**src/rtl/water_pkg.sv**
```systemverilog
// rtl/water_pkg.sv - shared types and constants for the water level front-end
// Purpose: level type, sampler state encoding and level bounds shared by the
//          sampler top and its median filter helper.
package water_pkg;

    typedef logic [3:0] level_t;

    typedef enum logic [1:0] {
        ACQUIRE = 2'd0,
        TRACK   = 2'd1,
        SETTLE  = 2'd2,
        FAULT   = 2'd3
    } sampler_state_t;

    localparam level_t LEVEL_EMPTY = 4'd0;
    localparam level_t LEVEL_FULL  = 4'd15;

endpackage

```
**src/rtl/water_level_sampler_median3.sv**
```systemverilog
// rtl/water_level_sampler_median3.sv - combinational median of three levels
// Purpose: picks the middle value of three level readings (spike rejection).
// Ports:
//   a, b, c : level_t inputs
//   median  : level_t middle value of a, b, c
module median3
    import water_pkg::*;
(
    input  level_t a,
    input  level_t b,
    input  level_t c,
    output level_t median
);

    always_comb begin
        median = c;
        if ((a >= b && a <= c) || (a <= b && a >= c)) begin
            median = a;
        end else if ((b >= a && b <= c) || (b <= a && b >= c)) begin
            median = b;
        end
    end

endmodule

```
**src/rtl/water_level_sampler.sv**
```systemverilog
// rtl/water_level_sampler.sv - debounced, fault-aware water level sensor sampler
// Purpose: samples sensor_raw once every SAMPLE_DIV cycles, publishes a level
//          only after STABLE_COUNT consecutive equal samples, and drops to a
//          fault state whenever the sensor reports unhealthy.
// Optional feature: define LEVEL_MEDIAN_EN to pass each tick's sample through
//          a median-of-three filter over the last three raw readings.
// Ports:
//   clk           : system clock, rising edge
//   reset         : synchronous active-high reset
//   sensor_raw    : raw 4-bit level reading (0 empty, 15 full)
//   sensor_ok     : sensor healthy, checked every cycle
//   water_level   : published settled level
//   level_valid   : water_level holds a settled reading
//   level_changed : one-cycle pulse on every publish
//   fault         : high while in FAULT
module water_level_sampler
    import water_pkg::*;
#(
    parameter int SAMPLE_DIV   = 4,
    parameter int STABLE_COUNT = 3
)
(
    input  logic       clk,
    input  logic       reset,
    input  logic [3:0] sensor_raw,
    input  logic       sensor_ok,
    output logic [3:0] water_level,
    output logic       level_valid,
    output logic       level_changed,
    output logic       fault
);

    localparam int DIV_W = $clog2(SAMPLE_DIV);
    localparam int CNT_W = $clog2(STABLE_COUNT + 1);
    localparam logic [DIV_W-1:0] DIV_LAST = DIV_W'(SAMPLE_DIV - 1);
    localparam logic [CNT_W-1:0] CNT_FULL = CNT_W'(STABLE_COUNT);
    localparam logic [CNT_W-1:0] CNT_ONE  = CNT_W'(1);

    sampler_state_t   state, state_n;
    logic [DIV_W-1:0] div;
    level_t           cand, cand_n;
    logic [CNT_W-1:0] count, count_n, count_inc;
    logic             tick;
    logic             publish;
    level_t           pub_val;
    level_t           sample;

    assign tick      = (div == DIV_LAST);
    assign count_inc = (count == CNT_FULL) ? count : count + CNT_ONE;

`ifdef LEVEL_MEDIAN_EN
    level_t hist1, hist2;

    median3 u_median3 (
        .a      (sensor_raw),
        .b      (hist1),
        .c      (hist2),
        .median (sample)
    );

    always_ff @(posedge clk) begin
        if (reset || !sensor_ok) begin
            hist1 <= LEVEL_EMPTY;
            hist2 <= LEVEL_EMPTY;
        end else if (tick) begin
            hist2 <= hist1;
            hist1 <= sensor_raw;
        end
    end
`else
    assign sample = sensor_raw;
`endif

    // Next-state logic assumes sensor_ok=1; the fault override lives in the
    // sequential block so that it beats any tick in the same cycle.
    always_comb begin
        state_n = state;
        cand_n  = cand;
        count_n = count;
        publish = 1'b0;
        pub_val = cand;
        case (state)
            ACQUIRE: begin
                if (tick) begin
                    if (sample == cand) begin
                        count_n = count_inc;
                    end else begin
                        cand_n  = sample;
                        count_n = CNT_ONE;
                    end
                    if (count_n == CNT_FULL) begin
                        publish = 1'b1;
                        pub_val = cand_n;
                        state_n = TRACK;
                    end
                end
            end
            TRACK: begin
                if (tick && sample != water_level) begin
                    cand_n  = sample;
                    count_n = CNT_ONE;
                    // A single-sample threshold publishes without visiting SETTLE.
                    if (count_n == CNT_FULL) begin
                        publish = 1'b1;
                        pub_val = sample;
                    end else begin
                        state_n = SETTLE;
                    end
                end
            end
            SETTLE: begin
                if (tick) begin
                    if (sample == cand) begin
                        count_n = count_inc;
                        if (count_n == CNT_FULL) begin
                            publish = 1'b1;
                            pub_val = cand;
                            state_n = TRACK;
                        end
                    end else if (sample == water_level) begin
                        count_n = '0;
                        state_n = TRACK;
                    end else begin
                        cand_n  = sample;
                        count_n = CNT_ONE;
                    end
                end
            end
            FAULT: begin
                state_n = ACQUIRE;
            end
            default: begin
                state_n = ACQUIRE;
            end
        endcase
    end

    always_ff @(posedge clk) begin
        if (reset) begin
            state         <= ACQUIRE;
            div           <= '0;
            cand          <= LEVEL_EMPTY;
            count         <= '0;
            water_level   <= LEVEL_EMPTY;
            level_valid   <= 1'b0;
            level_changed <= 1'b0;
            fault         <= 1'b0;
        end else if (!sensor_ok) begin
            state         <= FAULT;
            div           <= '0;
            cand          <= LEVEL_EMPTY;
            count         <= '0;
            level_valid   <= 1'b0;
            level_changed <= 1'b0;
            fault         <= 1'b1;
        end else begin
            state         <= state_n;
            div           <= tick ? '0 : div + DIV_W'(1);
            cand          <= cand_n;
            count         <= count_n;
            level_changed <= publish;
            fault         <= 1'b0;
            if (publish) begin
                water_level <= pub_val;
                level_valid <= 1'b1;
            end
        end
    end

endmodule

```
**config.mk**
```make
export PLATFORM = ihp-sg13g2
export DESIGN_NAME = water_level_sampler
export DESIGN_NICKNAME = d
export VERILOG_FILES = /design/src/rtl/water_pkg.sv /design/src/rtl/water_level_sampler_median3.sv /design/src/rtl/water_level_sampler.sv
export SDC_FILE = /design/constraint.sdc
export NUM_CORES = 1
export LEC_CHECK = 0
export ABC_AREA = 1
export BUFFER_PORTS_ARGS = -buffer_cell sg13g2_buf_2
export CAP_MARGIN = 20
export CORE_AREA = 25 25 88 91
export DETAILED_ROUTE_END_ITERATION = 7
export DIE_AREA = 0 0 113 116
export GPL_ROUTABILITY_DRIVEN = 0
export REMOVE_ABC_BUFFERS = 1
export SLEW_MARGIN = 20
export SYNTH_ARGS = -nofsm -noshare
export SYNTH_HDL_FRONTEND = slang
export SYNTH_HIERARCHICAL = 1
export SYNTH_SLANG_ARGS = --single-unit
```
**constraint.sdc**
```tcl
create_clock -name clk -period 1.3 [get_ports clk]
set_input_delay 0.195 -clock clk [delete_from_list [all_inputs] [get_ports clk]]
set_output_delay 0.195 -clock clk [all_outputs]
set_load 0.05 [all_outputs]
```
Word level (Yosys, flattened, before mapping)
Cells that the tools add are included.
{"block": "word_totals", "word_cells": 77, "reg_bits": 17, "out_inout_bits": 7, "in_bits": 7}
{"block": "op_classes", "muxes": 36, "bitwise": 1, "addsub": 2, "n_reduce_logical": 9, "n_eq_ne": 21}
{"op": "$mux 4", "count": 9}
{"op": "$mux 2", "count": 16}
{"op": "$eq 2x2->1 const B", "count": 6}
{"op": "$ne 3x3->1 const B", "count": 4}
{"op": "$pmux 4 s3", "count": 1}
{"op": "$reduce_and 6->1", "count": 2}
{"op": "$ne 2x2->1 const B", "count": 5}
{"op": "$eq 4x4->1", "count": 2}
{"op": "$ne 4x4->1 const B", "count": 2}
{"op": "$pmux 2 s4", "count": 1}
{"op": "$mux 1", "count": 7}
{"op": "$pmux 2 s3", "count": 1}
{"op": "$add 2x1->2 const B", "count": 2}
{"op": "$ne 4x4->1", "count": 1}
{"op": "$reduce_and 4->1", "count": 1}
{"op": "$reduce_bool 3->1", "count": 1}
{"op": "$reduce_or 3->1", "count": 1}
{"op": "$eq 2x1->1 const B", "count": 1}
{"op": "$logic_not 2->1", "count": 1}
{"op": "$pmux 1 s2", "count": 1}
{"op": "$reduce_and 2->1", "count": 1}
{"op": "$reduce_or 2->1", "count": 1}
{"op": "$logic_and 1x1->1", "count": 1}
{"op": "$not 1->1", "count": 1}

Depth between registers and ports, before layout
Gate-level depths: netlist of the first run.
{"block": "logic_depth", "word_depth": 10, "mapped_depth": 9, "ltp_nobuf": 9}

Least setup slack after synthesis of the first run
Ideal clock, no wire load.
{"block": "synth_path", "kind": "register to register", "start": "reg water_level[3]", "end": "reg cand[0]", "arrival_time_ps": 992, "n_path_buf": 0, "synth_period_minus_slack_ps": 1111, "required_ps": 1182, "slack_ps": 189, "stages_incl_launch_ff": 10, "setup_time_ps": 118, "path_cell_list": "dfrbpq_1 xnor2_1 inv_1 nor2_1 nand2_1 nand3_1 nand2_2 and2_1 nor2_1 nor2_1"}
{"block": "synth_via", "elab_chain_cells": 4, "elab_cells_between_ends": 6, "cone_classes": "4 x eq/ne; 2 x reduce/logical"}
{"item": "start: declaration", "line": "water_level_sampler.sv:27", "source": "output logic [3:0] water_level,"}
{"item": "start signal: assignment", "line": "water_level_sampler.sv:164", "source": "water_level <= pub_val;"}
{"item": "$ne 4x4->1", "line": "water_level_sampler.sv:99", "source": "if (tick && sample != water_level) begin"}
{"item": "$logic_and 1x1->1", "line": "water_level_sampler.sv:99"}
{"item": "$ne 2x2->1 (no source line)"}
{"item": "$reduce_and 6->1 (no source line) (*)"}
{"item": "end signal: assignment", "line": "water_level_sampler.sv:159", "source": "cand <= cand_n;"}
{"item": "end: declaration", "line": "water_level_sampler.sv:41", "source": "level_t cand, cand_n;"}
Every way passes the cells marked *; elsewhere a longest branch is shown, timed or not.
A chain may end at the register's enable or synchronous reset.

Worst setup path in the final report of the first run
{"block": "layout_path", "start": "reg cand[0]", "end": "reg cand[2]"}
{"block": "layout_via", "elab_chain_cells": 4, "elab_cells_between_ends": 6, "cone_classes": "2 x eq/ne; 3 x mux; 1 x reduce/logical"}
{"item": "$eq 4x4->1 (*)", "line": "water_level_sampler.sv:85, water_level_sampler.sv:113"}
{"item": "$mux 4", "line": "water_level_sampler.sv:85", "source": "if (sample == cand) begin"}
{"item": "$mux 4", "line": "water_level_sampler.sv:84", "source": "if (tick) begin"}
{"item": "$pmux 4 s3", "line": "water_level_sampler.sv:82", "source": "case (state)"}
Every way passes the cells marked *; elsewhere a longest branch is shown, timed or not. The select of a mux whose other input is x is not followed.

==> flow_summary.ini, run 1 <==
[synthesis]
ys_ff_latch = 17
postSynthAreaPerCell_um2 = 14.41
synth_cells = 120
ys.warnings.count = 3
seq_area_frac_synth = 0.4816
netlist_area_mm2 = 0.001729
synth_ff_type = dfrbpq_1
synth_cell_types = 18

[global_route]
grt_max_degree = 9
grtUsageTotal = 0.03436
antenna_found_initial = 0
grt.overflow.total = 0
grt_pass1_wl_um = 4860
first_global_vias = 815

[cells_and_area]
layout_common_cells = nand2_1, buf_2, inv_1, dfrbpq_1, tiehi
stdcell_count = 160
drive_gt1_frac = 0.1375
postLayoutCoreUtil = 0.5145
layout_commonest_cell = nand2_1
area_growth_pct = 19.31
num_antenna_cells = 0
nets = 166

[floorplan]
coreArea_mm2 = 0.004010
taps = 0
die_y_um = 116
initial_core_util = 0.4312
rows = 17
die_x_um = 113
ios = 14
die_area_mm2 = 0.01311

[setup_path]
rr_worst_depth = 9
arrival_ns = 1.24
end_kind = register
crit_type = register to register
reg2reg_from = cand[0]
crit_required_ns = 1.37
path_max_fanout = 5
start_kind = register
crit_start = cand[0]

[sta]
tightest_slew_ns = 0.2950
setup_viol = 0
fin_worst_skew_ns = 0.01571
relSlewSlack = 0.8824
fin_setup_tns_ns = 0
drv_fanout = 0
period_share = 0.8966
timing.final.ws_setup_ns = 0.1344
fmax_ghz = 0.8579
finalCriticalPeriod_ns = 1.166
rsz0062_at_grt = false
hold_ws_ns = 0.1463
hold_violations = 0
finalMaxSlewViolations = 0

[routing]
ant_nets = 0
via_per_inst = 5.181
wl_per_cell_um = 18.75
drt_pass1_iterations = 4
routed_wl_um = 3000
drc = 0
vias = 829
drt_iter0_markers = 65

[placement]
port_buffers = 13
dp.cells = 151
dpl.hpwl_um = 2408
pre_cts_ws_ns = 0.07780

[clock_network]
cts_tree = done
clock_path_buffers = 2
cts.sinks = 17
path_clk_slew_ns = 0.07
cts_buffers = 5
clock-root-buffer = buf_2
clk_latency_ns = 0.20
cts_resized = 0
htree_levels = 2
postCtsSetupBuffers = 0
cts_hold_buffers = 0

[power]
leakage_nw = 125.6
ir_drop_uv = 2837
power_density_mw_per_mm2 = 487.4

[hold_path]
hold_class = input port to register
min_delay_path_depth = 2
worstHoldStart = sensor_ok

[run]
drv_cap = 0

[outcome]
status = complete, no violations
[area by class of cell]
| type | instances | area, µm² |
|---|---|---|
| clock inverters | 3 | 16.33 |
| inverters | 14 | 76.20 |
| multi-input cells | 88 | 812.9 |
| tie cells | 17 | 123.4 |
| flip-flops and latches | 17 | 832.8 |
| clock buffers | 5 | 45.36 |
| fillers | 252 | 1947 |
| repair buffers | 16 | 156.0 |
[per-layer routing]
layer   wire length [µm]  global-route usage
Metal5                 0                   0
Metal2              1777             0.09142
Metal3              1173             0.05011
Metal4                49                   0
[worst paths after layout]
kind                            endpoint  slack (ns)
worst min-delay path               fault        0.15
worst max-delay path             cand[2]        0.13
worst max register to register   cand[2]        0.13
worst min register to register    div[0]        0.28
[worst max-delay path, cell delays in order, from the launching register on]
cell and delay, ns:
dfrbpq_1 0.24, xnor2_1 0.11, nand2_1 0.09, nor2_2 0.11, inv_1 0.07, nand2_1 0.04, nand2_1 0.12, and2_1 0.14
nor2_1 0.07, nor2_1 0.05
[synthesized netlist by cell type, drive strengths merged, types with 2 or more instances]
cell type / count / area (µm²)
o21ai: 7 / 63.50
a21oi: 9 / 81.65
nor2: 18 / 137.9
dfrbpq: 17 / 832.8
xor2: 3 / 43.55
xnor2: 8 / 116.1
and2: 2 / 18.14
nor2b: 2 / 18.14
nand2: 23 / 170.6
nand3: 6 / 54.43
nor3: 4 / 36.29
inv: 14 / 76.20
nand3b: 4 / 50.80
[report_power, final]
group / internal, mW / switching, mW
combinational: 0.0289 / 0.0463
clock: 0.0834 / 0.125
sequential: 0.716 / 0.00665
total: 0.828 / 0.177
[flip-flops by register name, summed over array words and instances, names as in the netlist]
signal,flops
fault,1
level_changed,1
state,2
div,2
cand,4
level_valid,1
count,2
water_level,4
[metrics by stage]
stage | total power [mW] | area, µm²
finish | 1.006 | 2063
global route | 1.050 | 2063
CTS | 1.012 | 2039
detailed placement | 0.8086 | 1978
global placement | 0.8062 | 1978
floorplan | 0.7836 | 1845
[cell families after synthesis]
kind of cell / after synthesis / share of synthesized area
flops: 17 / 0.4816
xor+xnor: 11 / 0.09234
buf+inv: 14 / 0.04407
compound gates: 17 / 0.09129
other cells: 1 / 0.004197
simple gates: 60 / 0.2865
Note: power is estimated with default switching activity, not from simulation.
==> run 2, diff against run 1 <==
Settings changed: ABC_AREA 1 to unset, BUFFER_PORTS_ARGS -buffer_cell sg13g2_buf_2 to -buffer_cell sg13g2_buf_1, CORE_AREA 25 25 88 91 to 24 24 87 90, DIE_AREA 0 0 113 116 to 0 0 111 114.
==> run 2 against run 1 <==
Effect of this change: core utilization is 0.97 points lower; clock power shrank 5%; routed wire length is 13% lower; sequential cell count unchanged; clock skew decreased by 0.0073 ns; largest cell class unchanged.
==> flow_summary.ini, run 2 <==
[outcome]
status = complete, no violations

[synthesis]
synth_cell_types = 25
seq_area_frac_synth = 0.5006
synthTopCellsByArea = dfrbpq_1, mux2_1, o21ai_1, xnor2_1, nand2_1
synth_cells = 95
netlist_area_mm2 = 0.001664
ys_ff_latch = 17
ys.warnings.count = 3
postSynthAreaPerCell_um2 = 17.51
yosysMostFrequentCell = dfrbpq_1
synth_ff_type = dfrbpq_1
yosysTopAreaCellShare = 0.5006
yosysTopAreaCell = dfrbpq_1
synthTopCellsByCount = dfrbpq_1, nand2_1, nor2_1, o21ai_1

[setup_path]
path_max_fanout = 4
critical_path.slowest_cell = dfrbpq_1
crit_type = register to register
start_kind = register
arrival_ns = 1.23
critPathBufInv = 1
cp_top_family = simple AND/OR/NAND/NOR gates
slowest_delay_ns = 0.21
path_cells = xor2_1 > nor4_2 > buf_1 > a21oi_1 > a22oi_1 > and3_1 > nor3_1
crit_required_ns = 1.36
end_kind = register
rrSetupSlack_ns = 0.14

[floorplan]
rows = 16
taps = 0
die_y_um = 114
initial_core_util = 0.4375
coreArea_mm2 = 0.003803
ios = 14
die_area_mm2 = 0.01265
die_x_um = 111

[clock_network]
cts_tree = done
cts_buffers = 5
clock_path_buffers = 2
path_clk_slew_ns = 0.05
htree_levels = 2
cts.sinks = 17
postCtsSetupBuffers = 0
clock-root-buffer = buf_2
clk_latency_ns = 0.18

[global_route]
antenna_found_initial = 0
first_global_vias = 745
grt_max_degree = 9
grtUsageTotal = 0.03279
grt.overflow.total = 0
grt_pass1_wl_um = 4435

[placement]
place_area_mm2 = 0.001853
pre_cts_ws_ns = 0.05823
port_buffers = 13
dpl.hpwl_um = 2112

[cells_and_area]
nets = 140
layout_commonest_cell = buf_1
drive_gt1_frac = 0.05970
design_area_mm2 = 0.001920
layout_common_cells = buf_1, dfrbpq_1, tiehi
area_growth_pct = 15.38
num-fill-cells = 224
num_antenna_cells = 0
biggestRegsByFlops = cand x4, water_level x4

[sta]
hold_violations = 0
finalCriticalPeriod_ns = 1.163
rsz0062_at_grt = false
setup_viol = 0
drv_fanout = 0
period_share = 0.8947
fmax_ghz = 0.8597
hold_ws_ns = 0.2041
tightest_slew_ns = 0.2196
fin_worst_skew_ns = 0.008361
finalMaxSlewViolations = 0
relSlewSlack = 0.9124
timing.final.ws_setup_ns = 0.1369

[routing]
drt-metal2-wl_um = 1495
routed_wl_um = 2601
metal3WireLength_um = 1054
drt_pass1_iterations = 2
wl_metal4_um = 51
drt_iter0_markers = 44
vias = 711
ant_nets = 0
drc = 0
via_per_inst = 5.306
wl_per_cell_um = 19.41

[run]
drv_cap = 0

[power]
ir_drop_uv = 2278
leakage_nw = 123.7
power_density_mw_per_mm2 = 512.1
totalPowerFinal_uw = 983.1

[hold_path]
hold_class = input port to register
## run 2: cell types whose count changed in the layout (fill, tap and decap cells not counted), sizes merged, moves of 4 or more
cell / change
nor2b: +5
nor2: -10
nand2: -14
mux2: +4
inv: -13
## run 2: path summary, 6_finish.rpt
| path | start | to | cells after the start |
|---|---|---|---|
| worst min-delay path | reset | state[0] | 2 |
| worst max-delay path | cand[0] | state[1] | 7 |
| worst max register to register | cand[0] | state[1] | 7 |
| worst min register to register | div[0] | div[0] | 1 |
## run 2: cell type report
type                            count  area (µm²)  area share
Clock inverter                      3       16.33    0.008507
Clock buffer                        5       45.36     0.02363
Multi-Input combinational cell     72       751.2      0.3913
Inverter                            1       5.443    0.002836
Timing Repair Buffer               19       145.2     0.07561
Tie cell                           17       123.4     0.06427
Sequential cell                    17       832.8      0.4338
## run 2: report_power, final
part | total (mW) | internal, mW | switching (mW)
sequential | 0.723 | 0.715 | 0.00722
combinational | 0.0620 | 0.0234 | 0.0387
clock | 0.198 | 0.0832 | 0.115
## run 2: metal layers
| metal | share of wire | global-route usage |
|---|---|---|
| Metal5 | 0 | 0 |
| Metal4 | 0.020 | 0 |
| Metal3 | 0.41 | 0.04774 |
| Metal2 | 0.57 | 0.08909 |
## run 2: per-stage QoR
stage               setup TNS (ns)    util  std cells
floorplan                 -0.05587       -        107
global placement                 0  0.4871        126
detailed placement               0  0.4871        126
CTS                              0  0.5033        134
global route                     0  0.5048        134
finish                           0  0.5048        134
## run 2: cells by family after synthesis
kind of cell | Yosys count | share of synthesized area
mux | 4 | 0.04362
other cells | 1 | 0.004362
xor+xnor | 9 | 0.07852
simple gates | 44 | 0.2465
buf+inv | 5 | 0.04362
flops | 17 | 0.5006
compound gates | 15 | 0.08286
## run 2: repair_timing
item / in CTS / in global routing
setup endpoints to repair: 0 / 3
hold buffers: 0 / 0
gates resized for setup: 0 / 1
## run 2: worst register-to-register path, stage by stage, from the launching register on
cell and delay [ns]:
dfrbpq_1 0.21, xor2_1 0.12, nor4_2 0.18, buf_1 0.14, a21oi_1 0.08, a22oi_1 0.14
and3_1 0.15, nor3_1 0.03
==> run 3, diff against run 2 <==
Settings changed: ABC_AREA set to 0, CELL_PAD_IN_SITES_DETAIL_PLACEMENT set to 0, CELL_PAD_IN_SITES_GLOBAL_PLACEMENT set to 1, PLACE_DENSITY set to 0.76.
==> run 3 against run 2 <==
Effect of this change: sequential share of layout area shrank 0.082 points; first-iteration DRC count up 39%; critical path depth stayed put; clock power rose by 6%; clock-buffer cell count is the same; combinational power is 1% higher; sequential power barely moved; clock skew up 0.0038 ns; largest power group unchanged.
==> flow_summary.ini, run 3 (synthesis gave the netlist of run 2 again) <==
[setup_path]
critPathBufInv = 1
rrSetupSlack_ns = 0.13
path_max_fanout = 4
path_cells = xor2_1 > nor4_2 > buf_1 > a21oi_1 > a22oi_1 > and3_1 > nor3_1
arrival_ns = 1.24
cp_top_family = simple AND/OR/NAND/NOR gates
crit_required_ns = 1.37
crit_type = register to register
critical_path.slowest_cell = dfrbpq_1
slowest_delay_ns = 0.21
end_kind = register
start_kind = register

[placement]
dp.cells = 126
port_buffers = 13
dpl.hpwl_um = 2108
pre_cts_ws_ns = 0.04185

[power]
p_clk_frac = 0.211
ir_drop_uv = 3246
p_seq_frac = 0.726
switching_share = 0.1733
combPwrFrac = 0.063
p_int_uw = 821.9
power_density_mw_per_mm2 = 517.0
switching_power_uw = 172.3
totalPowerFinal_uw = 994.3
leakage_nw = 122.3

[clock_network]
cts_tree = done
cts_buffers = 5
cts_hold_buffers = 0
cts.sinks = 17
clock_path_buffers = 2
clk_latency_ns = 0.19
htree_levels = 2
path_clk_slew_ns = 0.06
clock-root-buffer = buf_2

[sta]
finalCriticalPeriod_ns = 1.173
period_share = 0.9024
relSlewSlack = 0.9114
finalMaxSlewViolations = 0
rsz0062_at_grt = false
tightest_slew_ns = 0.2220
hold_violations = 0
hold_ws_ns = 0.1951
fmax_ghz = 0.8524
setup_viol = 0
fin_worst_skew_ns = 0.01221
drv_fanout = 0
timing.final.ws_setup_ns = 0.1269

[global_route]
antenna_found_initial = 0
grt.metal2_usage = 0.08099
grtUsagemetal3 = 0.05087
grt_max_degree = 9
grt_pass1_wl_um = 4312
grt.overflow.total = 0
grtUsageTotal = 0.03196
busiest_layer = Metal2
grt_util_metal4 = 0
first_global_vias = 746

[cells_and_area]
postLayoutCoreUtil = 0.5057
stdcell_count = 134
nets = 140
drive_gt1_frac = 0.07463
biggestRegsByFlops = cand x4, water_level x4
num-fill-cells = 227
layout_common_cells = dfrbpq_1, tiehi, buf_1
num_antenna_cells = 0
area_growth_pct = 15.59

[routing]
routed_wl_um = 2613
drt_iter0_markers = 61
wl_per_cell_um = 19.50
vias = 710
via_per_inst = 5.299
drc = 0
drt_pass1_iterations = 3
ant_nets = 0

[floorplan]
die_x_um = 111
rows = 16
die_y_um = 114
taps = 0
die_area_mm2 = 0.01265
ios = 14
initial_core_util = 0.4375
coreArea_mm2 = 0.003803

[outcome]
status = complete, no violations

[hold_path]
hold_class = input port to register

[run]
drv_cap = 0
## run 3: cell count changes in the layout (fill, tap and decap cells not counted)
| cell | before | now |
|---|---|---|
| buf_1 | 18 | 17 |
| and4_2 | 0 | 1 |
| and4_1 | 2 | 1 |
| buf_2 | 5 | 6 |
## run 3: worst paths after layout
kind | from | end | depth (start not counted)
setup / recovery | cand[3] | state[1] | 7
hold / removal | reset | state[1] | 2
setup reg to reg | cand[3] | state[1] | 7
hold reg to reg | div[0] | div[0] | 1
## run 3: area by class of cell
type                       instances  area (µm²)  share of cell area
clock buffer                       5       45.36             0.02358
inverter                           1       5.443            0.002830
sequential                        17       832.8              0.4330
clock inverter                     3       16.33            0.008491
multi-input combinational         72       753.0              0.3915
timing repair buffer              19       147.0             0.07642
tie                               17       123.4             0.06415
## run 3: repair_timing
item                                    CTS  global route
resized for setup                         0             2
setup buffers                             0             0
endpoints found under the setup margin    0             3
## run 3: per-stage QoR
step	area, µm²	TNS, ns
floorplan	1713	-0.05587
global placement	1854	0
detailed placement	1854	0
CTS	1916	0
global route	1923	0
finish	1923	0
## run 3: metal layers
metal	up-vias	routed length, µm
Metal5	-	0
Metal3	4	1086
Metal2	308	1507
Metal4	0	19
Metal1	398	-
## run 3: power by group through the flow
| stage | Sequential, mW | Combinational, mW | Clock, mW |
|---|---|---|---|
| final | 0.722 | 0.0628 | 0.209 |
| after global routing | 0.721 | 0.0711 | 0.246 |
| after CTS | 0.721 | 0.0613 | 0.218 |
| after detailed placement | 0.734 | 0.0612 | 0 |
| after global placement | 0.734 | 0.0605 | 0 |
| after floorplan | 0.736 | 0.0371 | 0 |
## run 3: worst register-to-register path, stage by stage (launching register included)
cell and delay [ns]:
dfrbpq_1 0.21, xor2_1 0.12, nor4_2 0.19, buf_1 0.14
a21oi_1 0.08, a22oi_1 0.14, and3_1 0.15, nor3_1 0.03
